**src/rtl/dmem_arb_pkg.sv**
```systemverilog
// rtl/dmem_arb_pkg.sv - shared types and constants for the data-memory arbiter
package dmem_arb_pkg;

    typedef enum logic [1:0] {
        IDLE   = 2'd0,
        ACCESS = 2'd1,
        RESP   = 2'd2
    } state_t;

    localparam logic       P_CPU      = 1'b0;
    localparam logic       P_LDR      = 1'b1;
    localparam logic [1:0] ALIGN_MASK = 2'b00;

endpackage

```
**src/rtl/rr_arb2.sv**
```systemverilog
// rtl/rr_arb2.sv - combinational two-way round-robin pick
module rr_arb2
    import dmem_arb_pkg::*;
(
    input  logic i_req0,
    input  logic i_req1,
    input  logic i_last,
    output logic o_gnt,
    output logic o_valid
);

    // On a tie the port that was not granted last wins; a lone request always wins.
    always_comb begin
        o_valid = i_req0 | i_req1;
        if (i_req0 && i_req1) begin
            o_gnt = ~i_last;
        end else if (i_req1) begin
            o_gnt = P_LDR;
        end else begin
            o_gnt = P_CPU;
        end
    end

endmodule

```
**src/rtl/dmem_arbiter.sv**
```systemverilog
// rtl/dmem_arbiter.sv - two-port round-robin arbiter and sequencer for the data memory
module dmem_arbiter
    import dmem_arb_pkg::*;
#(
    parameter int ADDR_LIMIT = 252,
    parameter int AW         = 32,
    parameter int DW         = 32
) (
    input  logic          clk,
    input  logic          rst_n,
    input  logic          p0_req,
    input  logic          p0_we,
    input  logic [AW-1:0] p0_addr,
    input  logic [DW-1:0] p0_wdata,
    output logic          p0_ack,
    output logic          p0_err,
    output logic [DW-1:0] p0_rdata,
    output logic          p0_stall,
    input  logic          p1_req,
    input  logic          p1_we,
    input  logic [AW-1:0] p1_addr,
    input  logic [DW-1:0] p1_wdata,
    output logic          p1_ack,
    output logic          p1_err,
    output logic [DW-1:0] p1_rdata,
    output logic [AW-1:0] mem_addr,
    output logic [DW-1:0] mem_wdata,
    output logic          mem_write,
    output logic          mem_read,
    input  logic [DW-1:0] mem_rdata
);

    state_t        r_state;
    logic          r_ptr;
    logic          r_idx;
    logic          r_we;
    logic          r_err;
    logic [AW-1:0] r_addr;
    logic [DW-1:0] r_wdata;
    logic [DW-1:0] r_rdata0;
    logic [DW-1:0] r_rdata1;

    logic          w_gnt;
    logic          w_valid;
    logic          w_req_we;
    logic [AW-1:0] w_req_addr;
    logic [DW-1:0] w_req_wdata;
    logic          w_legal;
    logic          w_access;
    logic          w_resp;

    rr_arb2 u_rr_arb2 (
        .i_req0  (p0_req),
        .i_req1  (p1_req),
        .i_last  (r_ptr),
        .o_gnt   (w_gnt),
        .o_valid (w_valid)
    );

    // Select the winner's request fields and judge the address.
    always_comb begin
        w_req_we    = (w_gnt == P_LDR) ? p1_we    : p0_we;
        w_req_addr  = (w_gnt == P_LDR) ? p1_addr  : p0_addr;
        w_req_wdata = (w_gnt == P_LDR) ? p1_wdata : p0_wdata;
        w_legal     = (w_req_addr[1:0] == ALIGN_MASK) && (w_req_addr <= AW'(ADDR_LIMIT));
    end

    // Sequencer: grant in IDLE, one memory cycle in ACCESS, ack in RESP.
    // r_addr/r_wdata drive the memory bus directly and load only on legal grants,
    // so the bus holds its last value outside ACCESS.
    always_ff @(posedge clk or negedge rst_n) begin
        if (!rst_n) begin
            r_state  <= IDLE;
            r_ptr    <= P_LDR;
            r_idx    <= P_CPU;
            r_we     <= 1'b0;
            r_err    <= 1'b0;
            r_addr   <= '0;
            r_wdata  <= '0;
            r_rdata0 <= '0;
            r_rdata1 <= '0;
        end else begin
            case (r_state)
                IDLE: begin
                    if (w_valid) begin
                        r_idx <= w_gnt;
                        r_ptr <= w_gnt;
                        r_we  <= w_req_we;
                        if (w_legal) begin
                            r_addr  <= w_req_addr;
                            r_wdata <= w_req_wdata;
                            r_err   <= 1'b0;
                            r_state <= ACCESS;
                        end else begin
                            r_err   <= 1'b1;
                            r_state <= RESP;
                        end
                    end
                end
                ACCESS: begin
                    if (!r_we) begin
                        if (r_idx == P_LDR) begin
                            r_rdata1 <= mem_rdata;
                        end else begin
                            r_rdata0 <= mem_rdata;
                        end
                    end
                    r_state <= RESP;
                end
                RESP: begin
                    r_state <= IDLE;
                end
                default: begin
                    r_state <= IDLE;
                end
            endcase
        end
    end

    // Decode memory strobes and port responses from state; reset clears them at once.
    always_comb begin
        w_access  = (r_state == ACCESS);
        w_resp    = (r_state == RESP);
        mem_addr  = r_addr;
        mem_wdata = r_wdata;
        mem_write = w_access & r_we;
        mem_read  = w_access & ~r_we;
        p0_ack    = w_resp & (r_idx == P_CPU);
        p1_ack    = w_resp & (r_idx == P_LDR);
        p0_err    = p0_ack & r_err;
        p1_err    = p1_ack & r_err;
        p0_rdata  = r_rdata0;
        p1_rdata  = r_rdata1;
        p0_stall  = p0_req & ~p0_ack;
    end

endmodule

```
**config.mk**
```make
export PLATFORM = ihp-sg13g2
export DESIGN_NAME = dmem_arbiter
export DESIGN_NICKNAME = d
export VERILOG_FILES = /design/src/rtl/dmem_arb_pkg.sv /design/src/rtl/rr_arb2.sv /design/src/rtl/dmem_arbiter.sv
export SDC_FILE = /design/constraint.sdc
export NUM_CORES = 1
export LEC_CHECK = 0
export BUFFER_PORTS_ARGS = -buffer_cell sg13g2_buf_2
export CAP_MARGIN = 20
export CORE_ASPECT_RATIO = 1.75
export CORE_MARGIN = 35
export CORE_UTILIZATION = 25
export DETAILED_ROUTE_END_ITERATION = 12
export HOLD_SLACK_MARGIN = 0.08
export PLACE_DENSITY_LB_ADDON = 0.1
export SYNTH_ARGS = -nofsm -noshare
export SYNTH_HDL_FRONTEND = slang
export SYNTH_SLANG_ARGS = --single-unit
```
**constraint.sdc**
```tcl
create_clock -name clk -period 2.9 [get_ports clk]
set_input_delay 0.29 -clock clk [delete_from_list [all_inputs] [get_ports clk]]
set_output_delay 0.29 -clock clk [all_outputs]
set_load 0.02 [all_outputs]
```
==> flow_summary_export.csv, run 1 <==
group,metric,value,unit
layout,final_cell_area,14920,sq um
die,taps,0,
die,die_w,223.2,um
drt,drtPass1Iterations,4,
timing,slew_headroom,81.91,%
layout,nNetsFinal,939,
drt,wirelength,32000,um
timing,fin_setup_tns,0,ns
critical_path,worstReg2RegEnd,"mem_addr[11]",
clock_tree,cts.clk_slew.worst_paths,0.03,ns
die,coreArea,40520,sq um
flow_run,cap_viol_max_count,0,
clock_tree,cts_tree,"done",
critical_path,crit_path_start,"r_ptr",
worst_hold_path,hp-class,"primary input to register",
run_status,status,"complete, but fails checks",
yosys,syn-num-nets,537,
global_routing,track_usage,5.609,%
drt,wl_metal2,14560,um
critical_path,reg2reg_from,"r_ptr",
yosys,ys_seq_elements,134,
drt,ant_nets,0,
die,dieHeight,338.2,um
clock_tree,root_buffer,"buf_8",
die,io_pins,301,
critical_path,worstRegToRegCells,8,
timing,holdWs,0.1236,ns
layout,drive_above_1_share,46.33,%
timing,finalHoldViolCount,0,
run_status,violations,"max-fanout violations",
critical_path,worstSetupPathType,"register to register",
clock_tree,cts_setup_buffers,0,
timing,finalSetupViolCount,0,
global_routing,grt_max_degree,17,
yosys,synth_seq_area_share,63.90,%
clock_tree,h-tree-depth,5,
critical_path,cp-end-kind,"register",
layout,area_delta_synth_final,45.23,%
layout,diodes,0,
critical_path,rrSetupSlack,1.17,ns
power,vdd_drop_max,2.128,mV
drt,num_vias,4264,
drt,wl_per_cell,41.19,um
place,place_area,12990,sq um
global_routing,grt_pass1_wl,44040,um
place,hpwl,27070,um
timing,min_period,1.727,ns
yosys,avgSynthCellArea,27.69,sq um
critical_path,worst_setup_path_start_kind,"register",
timing,slew_viol_final,0,
die,rows,70,
place,port_buffers,300,
timing,fmax,0.5791,GHz
drt,dr_wl_metal4,188,um
drt,vias_per_cell,5.488,
global_routing,antenna_found_initial,0,
critical_path,required,3.15,ns
timing,fin_skew,0.006761,ns
critical_path,worstPathArrival,1.98,ns
power,p_leak,1718,nW
drt,wl_metal3,17260,um
timing,drv_fanout,1,
place,gp_congestion,0.6108,
clock_tree,cts.sinks,134,
timing,fin_crit_sh,59.55,%
timing,tightest_slew,0.4535,ns
global_routing,grt_overflow,0,
global_routing,grt_pass1_vias,4986,
critical_path,crit_path_max_fanout,8,
power,p_per_area,344.5,nW/um^2
layout,fillers,2527,
yosys,synth_cells,371,
drt,drc_errors,0,
yosys,synth.cell_area,10270,sq um
clock_tree,insertion_delay,0.37,ns
critical_path,crit_end,"mem_addr[11]",
yosys,synth_cell_type_count,21,
timing,rsz0062_at_grt,"no",
yosys,synth_warnings,1,
clock_tree,numCtsBuffers,49,
die,start_util,25.36,%
drt,drt_iter0_drc,106,
clock_tree,clockBufferDepth,3,
die,dieArea,75490,sq um
-- area by class of cell --
type / instances / area [sq um] / area share, %
multi-input cells: 212 / 3329 / 22.32
inverters: 4 / 21.77 / 0.1459
flip-flops and latches: 134 / 6565 / 44.00
repair buffers: 372 / 3467 / 23.24
clock inverters: 6 / 32.66 / 0.2189
clock buffers: 49 / 1504 / 10.08
-- state kept, by name (all words and copies together), names as in the netlist --
name	count
p0_rdata	32
r_we	1
r_ptr	1
p1_rdata	32
r_err	1
mem_wdata	32
r_idx	1
r_state	2
mem_addr	32
-- synth_stat cells --
cell        n  area, sq um
nand2b_1    1        9.072
buf_2       9        81.65
buf_16      4        181.4
o21ai_1     2        18.14
a21oi_1     2        18.14
or3_1       2        25.40
inv_1       4        21.77
dfrbpq_1  134         6564
mux2_1    142         2576
nand2_1     5        36.29
or4_1       2        29.03
a21o_1      1        12.70
nor4_1      4        43.55
buf_4       5        72.58
nor4_2      8        174.2
buf_1       3        21.77
nor3_1      3        27.22
and2_1     30        272.2
nor2_1      4        29.03
nor2b_1     4        36.29
nand4_1     2        21.77
-- critical path, stage by stage (launching register included) --
cell	delay, ns
dfrbpq_1	0.18
nand2b_1	0.08
and2_1	0.20
nor4_2	0.11
o21ai_1	0.31
buf_1	0.24
buf_1	0.19
buf_1	0.18
and2_1	0.12
-- timing repair --
item,4_1_cts,5_1_grt
hold buffers,23,1
hold endpoints to repair,40,1
resized for setup,0,0
-- worst min path at each step --
| stage | to | depth (start not counted) | start | slack [ns] |
|---|---|---|---|---|
| 6_report | p0_rdata[27] | 2 | mem_rdata[27] | 0.12 |
| 5_1_grt | p1_rdata[22] | 2 | mem_rdata[22] | 0.08 |
| 4_1_cts | p0_rdata[27] | 2 | mem_rdata[27] | 0.08 |
| 3_5_place_dp | mem_addr[26] | 1 | mem_addr[26] | 0.26 |
| 3_3_place_gp | mem_addr[26] | 1 | mem_addr[26] | 0.27 |
| 2_1_floorplan | r_state[1] | 1 | r_state[1] | 0.26 |
-- stage by stage --
step | power [mW] | util [%] | std cells | worst slack, ns
2_1_floorplan | 2.665 | - | 371 | 1.624
3_3_place_gp | 2.818 | 32.06 | 698 | 0.9496
3_5_place_dp | 2.820 | 32.06 | 698 | 0.8974
4_1_cts | 5.188 | 36.78 | 776 | 1.050
5_1_grt | 5.296 | 36.82 | 777 | 0.9149
6_report | 5.139 | 36.82 | 777 | 1.173
-- per-layer routing --
layer   track usage (%)  part of all wire, %
Metal3            10.75                   54
Metal5                0                    0
Metal4                0                 0.59
Metal2            11.74                   45
-- layout by cell type (no fill, tap or decap), types with 2 or more instances in the layout --
master           n
buf_16          16
o21ai_1          2
dlygate4sd3_1   24
mux2_1         142
and2_1          30
inv_1           10
nor3_1           3
nand4_1          2
dfrbpq_1       134
buf_8           33
buf_2          303
nor2_1           4
buf_1           45
a21oi_1          2
or4_1            2
nand2_1          5
nor2b_1          4
nor4_2           8
or3_1            2
nor4_1           4
-- power by group --
group	switching [mW]	internal (mW)	total, mW
clock network	0.680	1.64	2.32
registers	0.0127	2.52	2.54
logic	0.124	0.159	0.283
total	0.817	4.32	5.14
-- cell families (layout without fill, tap and decap cells) --
logic type             after synthesis  count (layout)  share of synthesized area [%]
and+or+nand+nor                     65              65                          6.853
AOI/OAI and AO/OA                    5               5                         0.4769
muxes                              142             142                          25.08
buffers and inverters               25             431                          3.691
DFF                                134             134                          63.90
(Power assumes the default switching activity.)
==> run 2, diff against run 1 <==
- clock period: 2.9 -> 1.8 ns (I/O delays scaled with it)
==> flow_summary_export.csv, run 2 (same netlist as run 1, synthesis figures left out) <==
group,metric,value,unit
run_status,status,"complete, but fails checks",
critical_path,crit_path_max_fanout,8,
global_routing,track_usage,5.693,%
global_routing,grt_pass1_vias,5157,
die,die_w,223.2,um
place,place_area,13040,sq um
timing,finalSetupViolCount,0,
drt,drc_errors,0,
drt,wirelength,33040,um
die,start_util,25.36,%
drt,ant_nets,0,
clock_tree,insertion_delay,0.37,ns
die,coreArea,40520,sq um
drt,num_vias,4552,
flow_run,cap_viol_max_count,0,
critical_path,rrSetupSlack,0.17,ns
timing,slew_viol_final,0,
critical_path,worstRegToRegCells,7,
place,pre_cts_ws,0.2211,ns
worst_hold_path,min_from,"p0_wdata[16]",
layout,diodes,0,
die,dieHeight,338.2,um
layout,layout_common_cells,"308 x buf_2, 142 x mux2_1, 134 x dfrbpq_1, 93 x dlygate4sd3_1, 39 x buf_1",
timing,fmax,0.6105,GHz
die,dieArea,75490,sq um
worst_hold_path,min_to,"mem_wdata[16]",
critical_path,required,2.05,ns
place,port_buffers,300,
timing,min_period,1.638,ns
run_status,violations,"max-fanout violations",
drt,vias_per_cell,5.368,
worst_hold_path,whs_path_depth,3,
critical_path,cpMaxStageDelayCell,"dlygate4sd3_1",
layout,drive_above_1_share,43.40,%
critical_path,critPathBufInv,5,
layout,fillers,2435,
power,p_per_area,521.2,nW/um^2
die,taps,0,
timing,fin_crit_sh,91.00,%
timing,tightest_slew,0.2861,ns
layout,nNetsFinal,1010,
clock_tree,root_buffer,"buf_8",
critical_path,cp-end-kind,"register",
power,p_leak,1672,nW
critical_path,worstPathArrival,1.89,ns
die,io_pins,301,
timing,finalHoldViolCount,0,
drt,dr_wl_metal4,278,um
timing,fin_skew,0.004852,ns
drt,drtPass1Iterations,4,
place,hpwl,27310,um
timing,holdWs,0.1056,ns
clock_tree,cts_setup_buffers,0,
global_routing,grt_max_degree,17,
global_routing,antenna_found_initial,0,
layout,final_common_cell,"buf_2",
clock_tree,hold_buffers,76,
timing,drv_fanout,1,
timing,fin_setup_tns,0,ns
timing,slew_headroom,88.59,%
layout,area_delta_synth_final,56.64,%
drt,drt_iter0_drc,97,
critical_path,path_delay_family,"buffers and inverters",
clock_tree,cts_tree,"done",
die,rows,70,
timing,rsz0062_at_grt,"no",
clock_tree,numCtsBuffers,49,
clock_tree,clockBufferDepth,3,
worst_hold_path,hp-class,"primary input to register",
critical_path,cp_cell_sequence,"dlygate4sd3_1 -> buf_2 -> and2_1 -> buf_2 -> buf_1 -> mux2_1 -> dlygate4sd3_1 -> mux2_1",
clock_tree,cts.sinks,134,
drt,wl_metal3,17140,um
global_routing,grt_overflow,0,
drt,wl_metal2,15620,um
global_routing,grt_pass1_wl,45140,um
critical_path,worstSetupPathType,"primary input to register",
clock_tree,h-tree-depth,5,
critical_path,max_stage_delay,0.39,ns
layout,final_cell_area,16090,sq um
clock_tree,cts.clk_slew.worst_paths,0.03,ns
power,vdd_drop_max,8.514,mV
drt,wl_per_cell,38.96,um
critical_path,worst_setup_path_start_kind,"primary input",
timing,timing.final.ws_setup,0.1620,ns
clock_tree,ctsResizeCount,0,
place,gp_congestion,0.6078,
critical_path,reg2reg_from,"r_ptr",
critical_path,worstReg2RegEnd,"mem_wdata[24]",
drt,top_layer_used,"Metal4",
[run 2: changes by cell type in the layout (fill, tap and decap cells not counted)]
cell / before / now
buf_1: 45 / 39
dlygate4sd3_1: 24 / 93
buf_2: 303 / 308
buf_4: 0 / 3
[run 2: worst max-delay path by stage]
stage | startpoint | to | slack (ns) | cells past startpoint
final | p1_req | mem_wdata[24] | 0.16 | 8
after detailed placement | p0_addr[31] | mem_addr[20] | 0.22 | 9
after global routing | r_ptr | mem_wdata[24] | 0.06 | 7
after global placement | p0_addr[31] | mem_addr[18] | 0.29 | 9
after floorplan | r_state[0] | p0_rdata[0] | 0.57 | 6
after CTS | r_ptr | mem_wdata[26] | 0.16 | 7
[run 2: tightest hold or removal path: stages]
cell and delay [ns]:
buf_2 0.05, mux2_1 0.09, mux2_1 0.09
[run 2: layout make-up]
class | instances | area, sq um | area share, %
flip-flops and latches | 134 | 6565 | 40.79
repair buffers | 443 | 4639 | 28.83
multi-input cells | 212 | 3329 | 20.69
clock buffers | 49 | 1504 | 9.347
clock inverters | 6 | 32.66 | 0.2030
inverters | 4 | 21.77 | 0.1353
[run 2: through the flow]
| step | std cells | util (%) | power (mW) |
|---|---|---|---|
| after floorplan | 371 | - | 4.294 |
| after global placement | 700 | 32.18 | 4.542 |
| after detailed placement | 700 | 32.18 | 4.547 |
| after CTS | 831 | 39.03 | 8.435 |
| after global routing | 848 | 39.72 | 8.648 |
| final | 848 | 39.72 | 8.387 |
[run 2: routing by layer]
metal	global-route usage [%]	vias up
Metal4	0.05762	0
Metal1	-	2375
Metal2	12.32	2135
Metal5	0	-
Metal3	10.55	42
[run 2: power breakdown]
part,switching (mW),internal [mW],total (mW)
clock,1.09,2.64,3.73
combinational,0.213,0.357,0.570
sequential,0.0217,4.07,4.09
